**config.mk**
```make
export PLATFORM = ihp-sg13g2
export DESIGN_NAME = csr_rmw_sequencer
export DESIGN_NICKNAME = d
export VERILOG_FILES = /design/src/rtl/csr_rmw_sequencer.sv
export SDC_FILE = /design/constraint.sdc
export NUM_CORES = 1
export LEC_CHECK = 0
export ABC_AREA = 1
export BUFFER_PORTS_ARGS = -buffer_cell sg13g2_buf_2
export CAP_MARGIN = 20
export CELL_PAD_IN_SITES_DETAIL_PLACEMENT = 1
export CELL_PAD_IN_SITES_GLOBAL_PLACEMENT = 1
export CORE_ASPECT_RATIO = 0.6
export CORE_MARGIN = 20
export CORE_UTILIZATION = 38
export DETAILED_ROUTE_END_ITERATION = 12
export GPL_TIMING_DRIVEN = 0
export PLACE_DENSITY = 0.94
export SYNTH_ARGS = -nofsm -noshare
export SYNTH_HDL_FRONTEND = slang
export SYNTH_SLANG_ARGS = --single-unit
```
**constraint.sdc**
```tcl
create_clock -name clk -period 1.28 [get_ports clk]
set_input_delay 0.064 -clock clk [delete_from_list [all_inputs] [get_ports clk]]
set_output_delay 0.064 -clock clk [all_outputs]
set_load 0.005 [all_outputs]
```
**src/rtl/csr_rmw_sequencer.sv**
```systemverilog
// Zicsr read-modify-write sequencer: arbitrates requesters onto a single-port
// CSR storage, performs the RW/RS/RC update, applies privilege/read-only checks
// and returns the old CSR value.
module csr_rmw_sequencer #(
  parameter  int XLEN = 64,
  parameter  int NREQ = 2,
  localparam int IDW  = (NREQ > 1) ? $clog2(NREQ) : 1
) (
  input  logic                 clk,
  input  logic                 rst_n,
  input  logic [NREQ-1:0]      req_valid,
  output logic [NREQ-1:0]      req_ready,
  input  logic [NREQ*3-1:0]    req_op,
  input  logic [NREQ*12-1:0]   req_addr,
  input  logic [NREQ*5-1:0]    req_src,
  input  logic [NREQ*XLEN-1:0] req_rs1_val,
  input  logic [NREQ-1:0]      req_rd_zero,
  input  logic [1:0]           cur_priv,
  output logic                 csr_rd_en,
  output logic [11:0]          csr_addr,
  input  logic [XLEN-1:0]      csr_rd_data,
  input  logic                 csr_absent,
  output logic                 csr_wr_en,
  output logic [XLEN-1:0]      csr_wr_data,
  output logic                 resp_valid,
  output logic [IDW-1:0]       resp_id,
  output logic [XLEN-1:0]      resp_rd_data,
  output logic                 resp_illegal,
  input  logic                 resp_ready
);

  typedef enum logic [2:0] {
    IDLE   = 3'd0,
    READ   = 3'd1,
    MODIFY = 3'd2,
    WRITE  = 3'd3,
    RESP   = 3'd4
  } state_t;

  state_t          state, state_nxt;
  logic [IDW-1:0]  rr_ptr;
  logic [IDW-1:0]  id_q;
  logic [2:0]      op_q;
  logic [11:0]     addr_q;
  logic [4:0]      src_q;
  logic [XLEN-1:0] rs1_q;
  logic            skip_rd_q;
  logic            wr_req_q;
  logic            illegal_q;
  logic [XLEN-1:0] old_q;

  logic            any_valid;
  logic [IDW-1:0]  gnt_idx;
  logic [IDW-1:0]  cand;
  logic [2:0]      sel_op;
  logic [11:0]     sel_addr;
  logic [4:0]      sel_src;
  logic [XLEN-1:0] sel_rs1;
  logic            sel_rd_zero;
  logic            sel_rw_form;
  logic            sel_wr_req;
  logic            sel_fail;
  logic            accept;
  logic [XLEN-1:0] operand;
  logic [XLEN-1:0] new_val;

  // Round-robin pick: first valid port starting at rr_ptr, wrapping around.
  always_comb begin
    any_valid = 1'b0;
    gnt_idx   = '0;
    cand      = rr_ptr;
    for (int i = 0; i < NREQ; i++) begin
      if (!any_valid && req_valid[cand]) begin
        any_valid = 1'b1;
        gnt_idx   = cand;
      end
      cand = (cand == IDW'(NREQ - 1)) ? '0 : cand + 1'b1;
    end
  end

  // Select the winning port's fields and evaluate the accept-time legality checks.
  always_comb begin
    sel_op      = '0;
    sel_addr    = '0;
    sel_src     = '0;
    sel_rs1     = '0;
    sel_rd_zero = 1'b0;
    for (int i = 0; i < NREQ; i++) begin
      if (gnt_idx == IDW'(i)) begin
        sel_op      = req_op[i*3 +: 3];
        sel_addr    = req_addr[i*12 +: 12];
        sel_src     = req_src[i*5 +: 5];
        sel_rs1     = req_rs1_val[i*XLEN +: XLEN];
        sel_rd_zero = req_rd_zero[i];
      end
    end
    sel_rw_form = (sel_op[1:0] == 2'b01);
    sel_wr_req  = sel_rw_form || (sel_src != 5'd0);
    sel_fail    = (sel_addr[9:8] > cur_priv) ||
                  ((sel_addr[11:10] == 2'b11) && sel_wr_req);
    accept      = (state == IDLE) && any_valid;
  end

  // Compute the value to write back from the captured old value.
  always_comb begin
    operand = op_q[2] ? {{(XLEN-5){1'b0}}, src_q} : rs1_q;
    case (op_q[1:0])
      2'b01:   new_val = operand;
      2'b10:   new_val = old_q | operand;
      2'b11:   new_val = old_q & ~operand;
      default: new_val = old_q;
    endcase
  end

  // State register, arbitration pointer and per-op context.
  always_ff @(posedge clk or negedge rst_n) begin
    if (!rst_n) begin
      state     <= IDLE;
      rr_ptr    <= '0;
      id_q      <= '0;
      op_q      <= '0;
      addr_q    <= '0;
      src_q     <= '0;
      rs1_q     <= '0;
      skip_rd_q <= 1'b0;
      wr_req_q  <= 1'b0;
      illegal_q <= 1'b0;
      old_q     <= '0;
    end else begin
      state <= state_nxt;
      if (accept) begin
        rr_ptr    <= (gnt_idx == IDW'(NREQ - 1)) ? '0 : gnt_idx + 1'b1;
        id_q      <= gnt_idx;
        op_q      <= sel_op;
        addr_q    <= sel_addr;
        src_q     <= sel_src;
        rs1_q     <= sel_rs1;
        skip_rd_q <= sel_rw_form && sel_rd_zero;
        wr_req_q  <= sel_wr_req;
        illegal_q <= sel_fail;
        old_q     <= '0;
      end else if (state == MODIFY) begin
        if (csr_absent) begin
          illegal_q <= 1'b1;
          old_q     <= '0;
        end else begin
          old_q <= skip_rd_q ? '0 : csr_rd_data;
        end
      end
    end
  end

  // Next-state logic and all output strobes.
  always_comb begin
    state_nxt    = state;
    req_ready    = '0;
    csr_rd_en    = 1'b0;
    csr_addr     = '0;
    csr_wr_en    = 1'b0;
    csr_wr_data  = '0;
    resp_valid   = 1'b0;
    resp_id      = '0;
    resp_rd_data = '0;
    resp_illegal = 1'b0;
    case (state)
      IDLE: begin
        if (any_valid) begin
          req_ready[gnt_idx] = 1'b1;
          state_nxt          = sel_fail ? RESP : READ;
        end
      end
      READ: begin
        csr_addr  = addr_q;
        csr_rd_en = !skip_rd_q;
        state_nxt = MODIFY;
      end
      MODIFY: begin
        state_nxt = csr_absent ? RESP : WRITE;
      end
      WRITE: begin
        csr_addr  = addr_q;
        if (wr_req_q) begin
          csr_wr_en   = 1'b1;
          csr_wr_data = new_val;
        end
        state_nxt = RESP;
      end
      RESP: begin
        resp_valid   = 1'b1;
        resp_id      = id_q;
        resp_rd_data = old_q;
        resp_illegal = illegal_q;
        if (resp_ready) state_nxt = IDLE;
      end
      default: state_nxt = IDLE;
    endcase
  end

endmodule
```
**ihp-sg13g2_excerpts/config.mk**
```make
# Excerpt of ihp-sg13g2/config.mk
# A value set with ?= is a default, which the design's own settings replace.
export DONT_USE_CELLS += \
sg13g2_lgcp_1 \
sg13g2_sighold \
sg13g2_slgcp_1 \
sg13g2_dfrbp_2
export MIN_ROUTING_LAYER    ?= Metal2
export MAX_ROUTING_LAYER    ?= Metal5
```
**ihp-sg13g2_excerpts/tech.lef**
```lef
# Excerpt of ihp-sg13g2/lef/sg13g2_tech.lef
LAYER Metal1
  TYPE ROUTING ;
  DIRECTION HORIZONTAL ;
  PITCH 0.42 ;
  WIDTH 0.16 ;
END Metal1
LAYER Metal2
  TYPE ROUTING ;
  DIRECTION VERTICAL ;
  PITCH 0.48 ;
  WIDTH 0.20 ;
END Metal2
LAYER Metal3
  TYPE ROUTING ;
  DIRECTION HORIZONTAL ;
  PITCH 0.42 ;
  WIDTH 0.20 ;
END Metal3
LAYER Metal4
  TYPE ROUTING ;
  DIRECTION VERTICAL ;
  PITCH 0.48 ;
  WIDTH 0.20 ;
END Metal4
LAYER Metal5
  TYPE ROUTING ;
  DIRECTION HORIZONTAL ;
  PITCH 0.42 ;
  WIDTH 0.20 ;
END Metal5
# Excerpt of ihp-sg13g2/lef/sg13g2_stdcell.lef
SITE CoreSite
  CLASS CORE ;
  SIZE 0.48 BY 3.78 ;
END CoreSite
```
**ihp-sg13g2_excerpts/setRC.tcl**
```tcl
# Excerpt of ihp-sg13g2/setRC.tcl
# kohm/um and pF/um, for estimates until the routed wires are extracted.
set_layer_rc -layer Metal2 -resistance 2.53519E-03 -capacitance 1.69121E-04
set_layer_rc -layer Metal3 -resistance 1.54329E-03 -capacitance 1.82832E-04
set_layer_rc -layer Metal4 -resistance 6.31424E-04 -capacitance 1.66454E-04
set_layer_rc -layer Metal5 -resistance 6.84051E-04 -capacitance 8.57431E-05
set_wire_rc -signal -resistance 2.07259E-03 -capacitance 1.73072E-04
set_wire_rc -clock -resistance 2.48603E-03 -capacitance 1.44812E-04
```
**ihp-sg13g2_excerpts/cells.lib**
```liberty
/* Excerpt of the cell library that the flow read, with its values unchanged. Cells: for some kinds
   of gate, the type with the most instances after synthesis (run 1). It also covers part of the
   worst setup path after synthesis (run 1). Some of that path's arcs have their delay table, in
   full. Other cells, attributes and tables are omitted. */
/* ihp-sg13g2/lib/sg13g2_stdcell_typ_1p20V_25C.lib */
library (sg13g2_stdcell_typ_1p20V_25C) {
  delay_model : table_lookup;
  capacitive_load_unit (1,pf);
  leakage_power_unit : "1pW";
  time_unit : "1ns";
  voltage_unit : "1V";
  nom_temperature : 25;
  nom_voltage : 1.2;
  operating_conditions (sg13g2_stdcell_typ_1p20V_25C) {
    process : 1;
    temperature : 25;
    voltage : 1.2;
  }
  lu_table_template (TIMING_DELAY_7x7ds1) {
    variable_1 : input_net_transition;
    variable_2 : total_output_net_capacitance;
  }
  cell (sg13g2_buf_4) {
    area : 14.5152;
    pin (X) {
      direction : "output";
      function : "A";
      max_capacitance : 1.2;
      timing () {
        related_pin : "A";
        timing_sense : positive_unate;
        timing_type : combinational;
        cell_fall (TIMING_DELAY_7x7ds1) {
          index_1 ("0.0186, 0.0966, 0.174, 0.3294, 0.6408, 1.263, 2.5074");
          index_2 ("0.001, 0.0936, 0.156, 0.2592, 0.432, 0.72, 1.2");
          values ( \
            "0.0624446, 0.126646, 0.162059, 0.219971, 0.3164, 0.47678, 0.744084", \
            "0.0998451, 0.165055, 0.200625, 0.258456, 0.354944, 0.515315, 0.782426", \
            "0.124525, 0.191821, 0.227359, 0.285247, 0.381483, 0.541902, 0.809068", \
            "0.159644, 0.231784, 0.267445, 0.325087, 0.421314, 0.581694, 0.848629", \
            "0.206049, 0.287523, 0.324136, 0.381138, 0.476863, 0.636349, 0.903047", \
            "0.260422, 0.356317, 0.393672, 0.451581, 0.546171, 0.704788, 0.970741", \
            "0.316414, 0.433542, 0.476436, 0.536923, 0.632485, 0.792146, 1.05667" \
          );
        }
      }
    }
    pin (A) {
      direction : "input";
      capacitance : 0.00370215;
    }
  }
  cell (sg13g2_dfrbpq_1) {
    area : 48.9888;
    cell_leakage_power : 510.516;
    pin (Q) {
      direction : "output";
      function : "IQ";
      max_capacitance : 0.3;
    }
    pin (CLK) {
      direction : "input";
      capacitance : 0.00276968;
    }
    pin (D) {
      direction : "input";
      capacitance : 0.00141962;
    }
    pin (RESET_B) {
      direction : "input";
      capacitance : 0.00508666;
    }
    ff (IQ,IQN) {
      clear : "RESET_B'";
      clocked_on : "CLK";
      next_state : "D";
    }
  }
  cell (sg13g2_inv_4) {
    area : 10.8864;
    pin (Y) {
      direction : "output";
      function : "!(A)";
      max_capacitance : 1.2;
      timing () {
        related_pin : "A";
        timing_sense : negative_unate;
        timing_type : combinational;
        cell_rise (TIMING_DELAY_7x7ds1) {
          index_1 ("0.0186, 0.0966, 0.174, 0.3294, 0.6408, 1.263, 2.5074");
          index_2 ("0.001, 0.0936, 0.156, 0.2592, 0.432, 0.72, 1.2");
          values ( \
            "0.01671, 0.0844096, 0.127816, 0.19952, 0.319393, 0.519524, 0.852236", \
            "0.031066, 0.126824, 0.17191, 0.243966, 0.363921, 0.563875, 0.897199", \
            "0.0379709, 0.16034, 0.210845, 0.285806, 0.406411, 0.6062, 0.939507", \
            "0.0459545, 0.212193, 0.275806, 0.363018, 0.491678, 0.694287, 1.02737", \
            "0.0547583, 0.287164, 0.373185, 0.487323, 0.642389, 0.864387, 1.20605", \
            "0.0626853, 0.384039, 0.507319, 0.662527, 0.868879, 1.14411, 1.53181", \
            "0.0663318, 0.503964, 0.678712, 0.903827, 1.19042, 1.56368, 2.05668" \
          );
        }
      }
    }
    pin (A) {
      direction : "input";
      capacitance : 0.0112211;
    }
  }
  cell (sg13g2_nand2_1) {
    area : 7.2576;
    cell_leakage_power : 81.2456;
    pin (Y) {
      direction : "output";
      function : "!(A*B)";
      max_capacitance : 0.3;
    }
    pin (A) {
      direction : "input";
      capacitance : 0.00288593;
    }
    pin (B) {
      direction : "input";
      capacitance : 0.00297812;
    }
  }
  cell (sg13g2_nand3_1) {
    area : 9.072;
    pin (Y) {
      direction : "output";
      function : "!(A*B*C)";
      max_capacitance : 0.3;
      timing () {
        related_pin : "A";
        timing_sense : negative_unate;
        timing_type : combinational;
        cell_fall (TIMING_DELAY_7x7ds1) {
          index_1 ("0.0186, 0.0966, 0.174, 0.3294, 0.6408, 1.263, 2.5074");
          index_2 ("0.001, 0.0234, 0.039, 0.0648, 0.108, 0.18, 0.3");
          values ( \
            "0.0439296, 0.180243, 0.273306, 0.426913, 0.684112, 1.11264, 1.82685", \
            "0.0694206, 0.217081, 0.310674, 0.464647, 0.722055, 1.15111, 1.86538", \
            "0.0856332, 0.252329, 0.347774, 0.502035, 0.759518, 1.18809, 1.90242", \
            "0.108146, 0.311207, 0.416124, 0.575859, 0.834069, 1.2623, 1.97746", \
            "0.140848, 0.401689, 0.527262, 0.708536, 0.98259, 1.41476, 2.12781", \
            "0.187646, 0.531913, 0.692326, 0.915855, 1.23504, 1.70455, 2.43509", \
            "0.254861, 0.712685, 0.926169, 1.21319, 1.61689, 2.17871, 2.99382" \
          );
        }
      }
    }
    pin (A) {
      direction : "input";
      capacitance : 0.00287977;
    }
    pin (B) {
      direction : "input";
      capacitance : 0.00300949;
    }
    pin (C) {
      direction : "input";
      capacitance : 0.00297917;
    }
  }
  cell (sg13g2_nor2_1) {
    area : 7.2576;
    cell_leakage_power : 82.9235;
    pin (Y) {
      direction : "output";
      function : "!(A+B)";
      max_capacitance : 0.3;
    }
    pin (A) {
      direction : "input";
      capacitance : 0.00304068;
    }
    pin (B) {
      direction : "input";
      capacitance : 0.00291906;
    }
  }
}
```
Use of the excerpt's cells after synthesis (run 1)
Instances and area: nand2_1 (number 184, total area 1335.4 µm²); nor2_1 (number 173, total area 1255.6 µm²); dfrbpq_1 (number 156, total area 7642.3 µm²); nand3_1 (number 109, total area 988.8 µm²); buf_4 (number 7, total area 101.6 µm²); inv_4 (number 1, total area 10.9 µm²); types not in the excerpt (19) (number 578, total area 5045.9 µm²); all cells (number 1208, total area 16380.4 µm²).

Cell delays on the worst setup path before layout (run 1)
OpenSTA, ideal clock, no wires.

Kind: register -> register. Clock arrival at the launching flip-flop: 0.0000 ns.

Arc by arc: dfrbpq_1 (arc CLK->Q, edges rise->fall, input transition 0.0000 ns, fanout 1, load capacitance 0.0036 pF, cell delay 0.1515 ns, arrival at the output 0.1515 ns); buf_4 (arc A->X, edges fall->fall, input transition 0.0218 ns, fanout 6, load capacitance 0.0205 pF, cell delay 0.0775 ns, arrival at the output 0.2291 ns); inv_2 (arc A->Y, edges fall->rise, input transition 0.0307 ns, fanout 4, load capacitance 0.0155 pF, cell delay 0.0427 ns, arrival at the output 0.2717 ns); nand2_2 (arc B->Y, edges rise->fall, input transition 0.0406 ns, fanout 3, load capacitance 0.0141 pF, cell delay 0.0699 ns, arrival at the output 0.3416 ns); nor2_2 (arc B->Y, edges fall->rise, input transition 0.0630 ns, fanout 1, load capacitance 0.0087 pF, cell delay 0.0689 ns, arrival at the output 0.4105 ns); buf_8 (arc A->X, edges rise->rise, input transition 0.0610 ns, fanout 9, load capacitance 0.0323 pF, cell delay 0.0888 ns, arrival at the output 0.4992 ns); a21o_2 (arc B1->X, edges rise->rise, input transition 0.0313 ns, fanout 1, load capacitance 0.0087 pF, cell delay 0.0740 ns, arrival at the output 0.5733 ns); buf_8 (arc A->X, edges rise->rise, input transition 0.0368 ns, fanout 8, load capacitance 0.0221 pF, cell delay 0.0730 ns, arrival at the output 0.6463 ns); nand2_2 (arc A->Y, edges rise->fall, input transition 0.0254 ns, fanout 1, load capacitance 0.0110 pF, cell delay 0.0520 ns, arrival at the output 0.6983 ns); inv_4 (arc A->Y, edges fall->rise, input transition 0.0463 ns, fanout 4, load capacitance 0.0179 pF, cell delay 0.0360 ns, arrival at the output 0.7343 ns); buf_8 (arc A->X, edges rise->rise, input transition 0.0306 ns, fanout 10, load capacitance 0.0407 pF, cell delay 0.0773 ns, arrival at the output 0.8115 ns); buf_8 (arc A->X, edges rise->rise, input transition 0.0341 ns, fanout 10, load capacitance 0.0292 pF, cell delay 0.0744 ns, arrival at the output 0.8859 ns); nand3_1 (arc A->Y, edges rise->fall, input transition 0.0286 ns, fanout 1, load capacitance 0.0031 pF, cell delay 0.0602 ns, arrival at the output 0.9462 ns); o21ai_1 (arc B1->Y, edges fall->rise, input transition 0.0593 ns, fanout 1, load capacitance 0.0014 pF, cell delay 0.0402 ns, arrival at the output 0.9864 ns).

Arrival time: 0.9864 ns. Data required time: 1.1499 ns. Setup slack: 0.1635 ns.

==> results.toml, run 1 <==
[yosys]
synth_seq_cells = 156
synth.area.top_cells = "dfrbpq_1 47%, nand2_1 8.2%, nor2_1 7.7%, a22oi_1 6.3%, a21oi_1 6.2%"
yosys.area.top_type = "dfrbpq_1"
synth_top_area_share = 0.467
synthCells = 1208
yosysWarnings = 1
synth_nets = 1450
yosys.cell_types.count = 25
ys_seq_area_frac = 0.467
syn_avg_cell_area_sq_um = 13.6
synth-main-ff-cell = "dfrbpq_1"
syn-cell-area_sq_um = 16400

[floorplanning]
die_w_um = 308
dieHeight_um = 201
pin_count = 389
start_util = 0.395
num_rows = 41

[clock_tree]
cts_max_level = 5
cts.sinks = 156
cts.path.max_buffers = 3
cts_buffers = 49
root_buffer = "buf_8"

[status]
outcome = "aborted with a tool error"
lastStage = "global routing"
error = "[ERROR DPL-0033] detailed placement checks failed during check placement."

[sta]
postGrtWorstEndpoint = "csr_wr_data[10]"
endpoint_type = "primary output"

[placement]
globalplace.congestion = 0.613
hpwl_um = 52900
placedCellCount = 1715
numPortBuffers = 387

[global_route]
grt_max_degree = 17
antenna_found_initial = 1
==> what timing repair did <==
item,CTS
resized for setup,432
endpoints found under the hold margin,151
setup endpoints to repair,294
pin swaps,37
setup buffers,84
hold buffers,233
gates cloned,0
==> cell usage after synthesis (3+ instances only) <==
master / n
inv_2: 4
inv_1: 120
nor2_2: 4
buf_4: 7
nand3_1: 109
nand2b_1: 8
nand2_2: 4
a22oi_1: 95
nor2_1: 173
a21oi_1: 112
nand4_1: 6
buf_1: 63
nand2_1: 184
o21ai_1: 80
buf_2: 21
buf_8: 8
mux2_1: 3
dfrbpq_1: 156
nor2b_1: 43
==> stage by stage <==
stage / setup WS [ns] / TNS (ns) / cell area, sq um / utilization
global placement: -1.08 / -167.91 / 19900 / 0.479
floorplan: 0.163 / 0 / 16400 / -
detailed placement: -1.13 / -133.39 / 20800 / 0.500
CTS: -0.270 / -29.75 / 29600 / 0.713
==> cell families after synthesis <==
group,share of synthesized area
simple gates,0.258
compound gates,0.172
buf+inv,0.0996
flops,0.467
mux,0.00332
xor+xnor,0.000886
==> inputs of run 2 (changes only) <==
- CELL_PAD_IN_SITES_DETAIL_PLACEMENT: 1 -> not set
- CELL_PAD_IN_SITES_GLOBAL_PLACEMENT: 1 -> not set
- CORE_ASPECT_RATIO: 0.6 -> not set
- CORE_UTILIZATION: 38 -> 34
- PLACE_DENSITY: 0.94 -> not set
- PLACE_DENSITY_LB_ADDON: not set -> 0.15
==> run 2 against run 1 <==
  * The flow now finishes, with violations (max-fanout violations, negative setup slack)
  * Synthesized area unchanged
  * Synthesized cell count stayed put
==> results.toml, run 2 <==
[floorplanning]
dieHeight_um = 260
die_area_sq_um = 67400
taps = 0
start_util = 0.347
core_sq_um = 47300
die_w_um = 260
pin_count = 389
num_rows = 57

[sta]
finClkSkew_ns = 0.00730
rsz0062_at_grt = "yes"
setup_viol = 217
drv_fanout = 1
worst_pin_slew_ns = 0.275
setup_ws_ns = -0.201
maxSlewViolCount = 0
finalCritPeriodShare = 1.16
period_needed_ns = 1.48
fin_setup_tns_ns = -20.76
relSlewSlack = 0.890
finalHoldViolations = 0
fmax_mhz = 675

[routing]
wl_per_cell_um = 33.2
wl_metal3_um = 30400
dr.pass1.iters = 7
detailroute.wirelength.metal4_um = 2920
wirelength_um = 69100
via_per_inst = 5.80
drc_errors = 0
via_count = 12100
wl_metal2_um = 35700
ant_nets = 0
drt-initial-drc-count = 721

[placement]
post-place-ws_ns = -1.26
hpwl_um = 49800
numPortBuffers = 387
globalplace.congestion = 0.623

[power]
power_frac_seq = 0.293
combPwrFrac = 0.552
power-per-cell-area_nw_per_um2 = 1120
swShare = 0.309
clkPwrFrac = 0.155
p_int_mw = 24.9
total_power_mw = 36.0
switchingPower_mw = 11.1
peakVddDrop_mv = 17.1
power_leakage_nw = 1350

[layout]
synthToLayoutAreaGrowth_pct = 95.5
final_common_cell = "buf_2"
nFillCells = 2150
final_cell_mix = "420 x buf_2, 227 x dlygate4sd3_1, 149 x dfrbpq_1"
antenna_cells = 0
drive_above_1_share = 0.413
fin_nets = 2323
top_regs = "old_q x64, rs1_q x64, addr_q x12"

[global_route]
grt_max_degree = 17
grt_pass1_wl_um = 97800
grt.overflow.total = 0
grt_use_total = 0.129
grt_pass1_vias = 12200
antenna_found_initial = 0

[status]
violations = "max-fanout violations, negative setup slack"
outcome = "finished, violations left"

[yosys]
syn_avg_cell_area_sq_um = 13.6
synth_nets = 1450
yosysWarnings = 1
yosys.cell_types.count = 25
yosys.cell_count.top_type = "nand2_1"
synth-main-ff-cell = "dfrbpq_1"
syn-cell-area_sq_um = 16400
synth-compound-area-share = 0.172
synth_seq_cells = 156
synth_comb_area_leader = "simple AND/OR/NAND/NOR gates"
synthCells = 1208
synth-xor-area-share = 0.000886
ys_seq_area_frac = 0.467
synthSimpleGateAreaFrac = 0.258
muxShareOfSynthArea = 0.00332
synth.area.top_cells = "dfrbpq_1 47%, nand2_1 8.2%, nor2_1 7.7%, a22oi_1 6.3%, a21oi_1 6.2%"
synth_common_cells = "184 x nand2_1, 173 x nor2_1, 156 x dfrbpq_1"
synth_top_area_share = 0.467
yosys.area.top_type = "dfrbpq_1"

[clock_tree]
cts_buffers = 49
cts_tree = "done"
clkTransAtPathRegs_ns = 0.03
cts.sinks = 156
cts_max_level = 5
cts.path.max_buffers = 3
root_buffer = "buf_8"
clkLatencyLatePin_ns = 0.37

[setup_path]
critPathKind = "flip-flop to output pin"
rrSetupSlack_ns = -0.16
critPathLaunch = "op_q[0]$_DFFE_PN0P_"
r2r-start = "rr_ptr$_DFFE_PN0P_"
crit_path_frequent_cell = "buf_16"
rr_endpoint = "rs1_q[62]$_DFFE_PN0P_"
slowest_delay_ns = 0.21
start_kind = "flip-flop"
r2r_cells = 16
worstPathArrival_ns = 1.42
worstSetupEndpointType = "output pin"
crit_required_ns = 1.22
cpMaxStageDelayCell = "dfrbpq_2"
crit_end = "csr_wr_data[63]"
crit_fanout = 8
path_cells = "buf_16 -> xor2_1 -> buf_4 -> buf_16 -> buf_8 -> buf_16 -> a22oi_1 -> nor2_2 -> buf_2"

[job]
drv_cap = 0

[worst_hold_path]
min_path_type = "primary input to flip-flop"
holdCritStartpoint = "cur_priv[1]"
-- run 2: what timing repair did --
action | 4_1_cts | 5_1_grt
hold buffers | 229 | 0
gates resized for setup | 479 | 273
hold endpoints to repair | 150 | 0
setup buffers | 82 | 47
pin swaps | 33 | 77
endpoints found under the setup margin | 294 | 287
-- run 2: how the worst min path moves through the flow --
stage	end	slack (ns)	depth (start not counted)
after global placement	old_q[11]$_DFFE_PN0P_	0.23	3
after floorplan	addr_q[0]$_DFFE_PN0P_	0.16	0
final	state[0]$_DFFE_PN0P_	0.02	5
after CTS	src_q[0]$_DFFE_PN0P_	0.009	4
after detailed placement	old_q[33]$_DFFE_PN0P_	0.24	3
after global routing	skip_rd_q$_DFFE_PN0P_	-0.007	5
-- run 2: area by class of cell --
class                   instances  area, sq um  share of cell area
plain buffers                  78         1760              0.0549
clock buffers                  49         1500              0.0470
clock inverters                 4         21.8            0.000680
inverters                     125          767              0.0240
multi-input cells             828         7760               0.242
flip-flops and latches        156         7650               0.239
repair buffers                843        12600               0.392
-- run 2: kinds of logic (layout without fill, tap and decap cells) --
logic type	count (synthesis)	count (layout)
and+or+nand+nor	534	534
AOI/OAI and AO/OA	290	290
DFF	156	156
buffers and inverters	224	1099
muxes	3	3
xor gates and xnor gates	1	1
-- run 2: metrics by stage --
stage                     instances  hold WS [ns]  instance area [sq um]   util
final                          2083        0.0247                  32000  0.678
after global routing           2083      -0.00679                  32000  0.678
after CTS                      2062       0.00886                  29900  0.632
after detailed placement       1717         0.238                  20800  0.440
after global placement         1595         0.235                  19900  0.421
after floorplan                1208         0.161                  16400      -
-- run 2: critical path: cells and delay by family, from the launching register on --
kind	cells	cell delay, ns
buf+inv	6	0.55
simple gates	1	0.09
flops	1	0.21
xor+xnor	1	0.10
compound gates	1	0.10
-- run 2: power by group through the flow --
stage	Clock, mW	Sequential (mW)	Combinational (mW)
global placement	0	10.5	9.22
detailed placement	0	10.5	10.2
CTS	5.56	10.5	17.0
finish	5.57	10.5	19.9
global route	5.79	10.7	21.1
floorplan	0	10.3	6.06
-- run 2: per-layer routing --
layer / up-vias / global-route usage / part of all wire
Metal1: 5883 / - / -
Metal2: 5754 / 0.321 / 0.52
Metal3: 443 / 0.206 / 0.44
Metal4: 4 / 0.00268 / 0.042
Metal5: - / 0 / 0.00074
Power figures use the tool's default switching activity.
==> inputs of run 3 (changes only) <==
- TNS_END_PERCENT: not set -> 50
==> run 3 against run 2 <==
  * Sequential share of layout area up 0.68 points
  * The run still ends with max-fanout violations, negative setup slack unresolved
  * Clock power about the same
  * Core utilization is 1.9 points lower
  * Wire length down 1.1%
  * Combinational power fell by 7%
  * Clock-buffer cell count unchanged
  * Cell area fell by 2.8%
==> results.toml, run 3 (synthesized netlist as in run 2, its figures left out) <==
[global_route]
use_metal4 = 0.00421
antenna_found_initial = 0
grt_max_degree = 17
busiest_layer = "Metal2"
metal2_usage = 0.319
grt_pass1_wl_um = 97500
grt_use_total = 0.129
grt_pass1_vias = 12200
grt.overflow.total = 0
use_metal3 = 0.204

[sta]
fmax_mhz = 687
finClkSkew_ns = 0.00644
finalCritPeriodShare = 1.14
worst_hold_slack_ns = 0.0285
period_needed_ns = 1.46
relSlewSlack = 0.891
rsz0062_at_grt = "yes"
drv_fanout = 1
maxSlewViolCount = 0
setup_viol = 146
finalHoldViolations = 0
setup_ws_ns = -0.175
worst_pin_slew_ns = 0.273

[layout]
drive_above_1_share = 0.403
design_area_sq_um = 31100
fin_nets = 2316
top_regs = "old_q x64, rs1_q x64, addr_q x12"
final_core_util = 0.659
synthToLayoutAreaGrowth_pct = 90.1
final_common_cell = "buf_2"
antenna_cells = 0
final_cell_mix = "424 x buf_2, 230 x dlygate4sd3_1, 149 x nand2_1, 149 x dfrbpq_1, 121 x buf_8"

[job]
drv_cap = 0

[clock_tree]
clkLatencyLatePin_ns = 0.37
cts_tree = "done"
clkTransAtPathRegs_ns = 0.03
cts.sinks = 156
cts.path.max_buffers = 3
cts_buffers = 49
cts_max_level = 5
root_buffer = "buf_8"

[power]
swShare = 0.314
peakVddDrop_mv = 17.5
power_frac_seq = 0.305
combPwrFrac = 0.534
power-per-cell-area_nw_per_um2 = 1110
total_power_mw = 34.6
clkPwrFrac = 0.161
switchingPower_mw = 10.8
p_int_mw = 23.7
power_leakage_nw = 1380

[floorplanning]
dieHeight_um = 260
num_rows = 57
die_w_um = 260
pin_count = 389
taps = 0
die_area_sq_um = 67400
core_sq_um = 47300
start_util = 0.347

[setup_path]
start_kind = "flip-flop"
worstSetupEndpointType = "output pin"
r2r_cells = 14
critPathKind = "flip-flop to output pin"
worstPathArrival_ns = 1.39
crit_required_ns = 1.22
crit_fanout = 8

[placement]
place_area_sq_um = 20800
hpwl_um = 49800
globalplace.congestion = 0.623
numPortBuffers = 387
post-place-ws_ns = -1.26

[worst_hold_path]
hold_path_depth = 5
min_path_type = "primary input to flip-flop"

[status]
outcome = "finished, violations left"
violations = "max-fanout violations, negative setup slack"

[routing]
dr.pass1.iters = 4
ant_nets = 0
wl_per_cell_um = 32.9
wirelength_um = 68300
via_per_inst = 5.74
drt-initial-drc-count = 712
drc_errors = 0
via_count = 11900
[run 3: cell count changes in the layout (fill, tap and decap cells not counted), moves of 2 or more]
cell	change
buf_16	-23
dlygate4sd3_1	+3
buf_4	+5
nor2b_1	+2
nand2_1	+11
nor2b_2	-2
buf_8	+2
buf_1	+3
nand2_2	-11
buf_2	+4
[run 3: what timing repair did]
action                                  CTS  global route
cloned                                    0             0
hold endpoints to repair                151             0
gates resized for setup                 435           235
setup buffers                            72            35
hold buffers                            231             0
pin swaps                                31            50
endpoints found under the setup margin  294           287
[run 3: final timing paths]
kind | from | slack, ns | end
worst max register to register | rr_ptr$_DFFE_PN0P_ | -0.07 | addr_q[8]$_DFFE_PN0P_
worst min register to register | rs1_q[4]$_DFFE_PN0P_ | 0.31 | rs1_q[4]$_DFFE_PN0P_
worst max-delay path | op_q[0]$_DFFE_PN0P_ | -0.18 | csr_wr_data[63]
max in group asynchronous | rst_n | 0.28 | rs1_q[0]$_DFFE_PN0P_
min in group asynchronous | rst_n | 0.32 | rs1_q[24]$_DFFE_PN0P_
worst min-delay path | req_rd_zero[0] | 0.03 | skip_rd_q$_DFFE_PN0P_
[run 3: metrics by stage]
stage / setup TNS [ns] / cells
after global placement: -179.58 / 1595
after CTS: -19.79 / 2056
after detailed placement: -138.57 / 1717
final: -13.74 / 2076
after floorplan: 0 / 1208
after global routing: -28.97 / 2076
[run 3: worst max-delay path, stage by stage, from the launching register on]
cell and delay (ns):
dfrbpq_2 0.21, buf_16 0.08, xor2_1 0.10, buf_4 0.13, buf_16 0.09, buf_8 0.07, buf_16 0.07, a22oi_1 0.08
nor2_2 0.09, buf_2 0.10
[run 3: layer usage]
layer | vias to the layer above | routed length (um)
Metal4 | 0 | 3100
Metal2 | 5641 | 35200
Metal5 | - | 0
Metal3 | 414 | 30100
Metal1 | 5868 | -
[run 3: power groups by stage]
stage | registers (mW) | logic [mW] | clock network, mW
floorplan | 10.3 | 6.06 | 0
global placement | 10.5 | 9.22 | 0
detailed placement | 10.5 | 10.2 | 0
CTS | 10.5 | 16.1 | 5.56
global route | 10.7 | 19.7 | 5.79
finish | 10.5 | 18.5 | 5.56
[run 3: area by class of cell]
class	instances	area, sq um
Sequential cell	156	7650
Buffer	84	1900
Fill cell	2230	16100
Clock inverter	4	21.8
Timing Repair Buffer	830	11600
Clock buffer	49	1500
Inverter	125	760
Multi-Input combinational cell	828	7720
==> inputs of run 4 (changes only) <==
- CAP_MARGIN: 20 -> 10
- CORE_MARGIN: 20 -> 35
- clock period: 1.28 -> 1.6 ns (I/O delays scaled with it)
==> run 4 against run 3 <==
  * The run ends with max-fanout violations unresolved
  * Combinational power is 44% lower
  * Hold slack got worse by 0.0088 ns
  * Critical endpoint is now rs1_q[28]$_DFFE_PN0P_
  * Die area rose by 24%
  * Core utilization down 8.3 points
  * Wire length rose by 4.5%
==> results.toml, run 4 (synthesized netlist as in run 2, its figures left out) <==
[layout]
fin_nets = 2263
top_regs = "old_q x64, rs1_q x64, addr_q x12"
antenna_cells = 0
final_common_cell = "buf_2"
final_cell_mix = "437 x buf_2, 225 x dlygate4sd3_1, 184 x nand2_1"
drive_above_1_share = 0.294
synthToLayoutAreaGrowth_pct = 66.3
design_area_sq_um = 27200
fin_cells = 2023
nFillCells = 2613

[floorplanning]
taps = 0
num_rows = 57
start_util = 0.347
core_sq_um = 47300
pin_count = 389
die_area_sq_um = 83800
dieHeight_um = 290
die_w_um = 290

[placement]
numPortBuffers = 387
placedCellCount = 1717
globalplace.congestion = 0.612
hpwl_um = 56300
place_area_sq_um = 20800

[clock_tree]
cts_buffers = 49
cts.sinks = 156
clkTransAtPathRegs_ns = 0.03
cts.path.max_buffers = 3
clkLatencyLatePin_ns = 0.38
cts_tree = "done"
root_buffer = "buf_8"
cts_max_level = 5

[setup_path]
worstSetupEndpointType = "flip-flop"
crit_fanout = 8
start_kind = "flip-flop"
crit_required_ns = 1.84
worstPathArrival_ns = 1.78
critPathKind = "flip-flop to flip-flop"

[global_route]
grt.overflow.total = 0
grt_pass1_vias = 11900
grt_max_degree = 17
grt_pass1_wl_um = 99300
grt_use_total = 0.108
antenna_found_initial = 0

[routing]
ant_nets = 0
drc_errors = 0
via_per_inst = 5.75
wirelength_um = 71400
wl_metal2_um = 35500
via_count = 11600
dr.pass1.iters = 5
wl_metal3_um = 32600
detailroute.wirelength.metal4_um = 3220
wl_per_cell_um = 35.3
drt-initial-drc-count = 695

[power]
power_frac_seq = 0.363
switchingPower_mw = 7.60
power_leakage_nw = 1490
swShare = 0.328
combPwrFrac = 0.447
p_int_mw = 15.5
clkPwrFrac = 0.190
power-per-cell-area_nw_per_um2 = 849
peakVddDrop_mv = 19.7

[status]
violations = "max-fanout violations"
outcome = "finished, violations left"

[sta]
finalHoldViolations = 0
fmax_mhz = 649
finalCritPeriodShare = 0.963
setup_viol = 0
maxSlewViolCount = 0
finClkSkew_ns = 0.0127
period_needed_ns = 1.54
rsz0062_at_grt = "yes"
relSlewSlack = 0.867
drv_fanout = 1
worst_pin_slew_ns = 0.334
worst_hold_slack_ns = 0.0197

[job]
drv_cap = 0

[worst_hold_path]
min_path_type = "primary input to flip-flop"
==> run 4: cell count changes in the layout (fill, tap and decap cells not counted), moves of 43 or more <==
cell    change
buf_1      +43
buf_16     -54
buf_8      -52
nor2_1     +97
nor2_2     -97
==> run 4: worst max-delay path, stage by stage, from the launching register on <==
cell and delay [ns]:
dfrbpq_2 0.18, inv_2 0.03, nand2_2 0.05, nand2_2 0.05, buf_8 0.08, buf_8 0.08
buf_8 0.08, buf_2 0.13, buf_2 0.20, buf_2 0.13, buf_1 0.20, a21oi_1 0.11
a22oi_1 0.10
==> run 4: area by class of cell <==
type	instances	area, sq um	area share
clock buffer	49	1500	0.0552
multi-input combinational	828	7160	0.263
clock inverter	4	21.8	0.000799
timing repair buffer	765	9060	0.332
sequential	156	7650	0.281
inverter	125	719	0.0264
buffer	96	1130	0.0414
==> run 4: worst paths after layout <==
path / start / to / slack, ns / depth (start not counted)
worst max-delay path: rr_ptr$_DFFE_PN0P_ / rs1_q[28]$_DFFE_PN0P_ / 0.06 / 12
worst min-delay path: req_rd_zero[1] / skip_rd_q$_DFFE_PN0P_ / 0.02 / 4
worst max register to register: rr_ptr$_DFFE_PN0P_ / rs1_q[28]$_DFFE_PN0P_ / 0.06 / 12
worst min register to register: addr_q[9]$_DFFE_PN0P_ / addr_q[9]$_DFFE_PN0P_ / 0.30 / 2
max in group asynchronous: rst_n / rs1_q[2]$_DFFE_PN0P_ / 0.67 / 5
min in group asynchronous: rst_n / rs1_q[27]$_DFFE_PN0P_ / 0.17 / 2
==> run 4: power by group through the flow <==
stage          Sequential, mW  Combinational [mW]  Clock (mW)
3_3_place_gp             8.40                7.43           0
5_1_grt                  8.51                11.2        4.59
3_5_place_dp             8.39                8.26           0
6_report                 8.40                10.3        4.40
2_1_floorplan            8.27                4.84           0
4_1_cts                  8.40                9.64        4.42
==> run 4: stage by stage <==
stage	utilization	setup slack, ns	TNS [ns]	total power [mW]
after floorplan	-	0.483	0	13.1
after global placement	0.421	-0.828	-115.91	15.8
after detailed placement	0.440	-0.880	-59.83	16.6
after CTS	0.566	-0.00552	-0.00552	22.5
after global routing	0.576	-0.0173	-0.0198	24.3
final	0.576	0.0593	0	23.1
==> run 4: layer usage <==
layer | vias up | GRT usage | share of wire
Metal2 | 5478 | 0.253 | 0.50
Metal5 | - | 0 | 0.00021
Metal1 | 5758 | - | -
Metal4 | 3 | 0.00551 | 0.045
Metal3 | 393 | 0.179 | 0.46
==> run 4: timing repair <==
item / CTS / global route
setup endpoints to repair: 246 / 166
gates resized for setup: 127 / 74
pin swaps: 7 / 10
hold buffers: 224 / 1
endpoints found under the hold margin: 148 / 1
setup buffers: 23 / 10
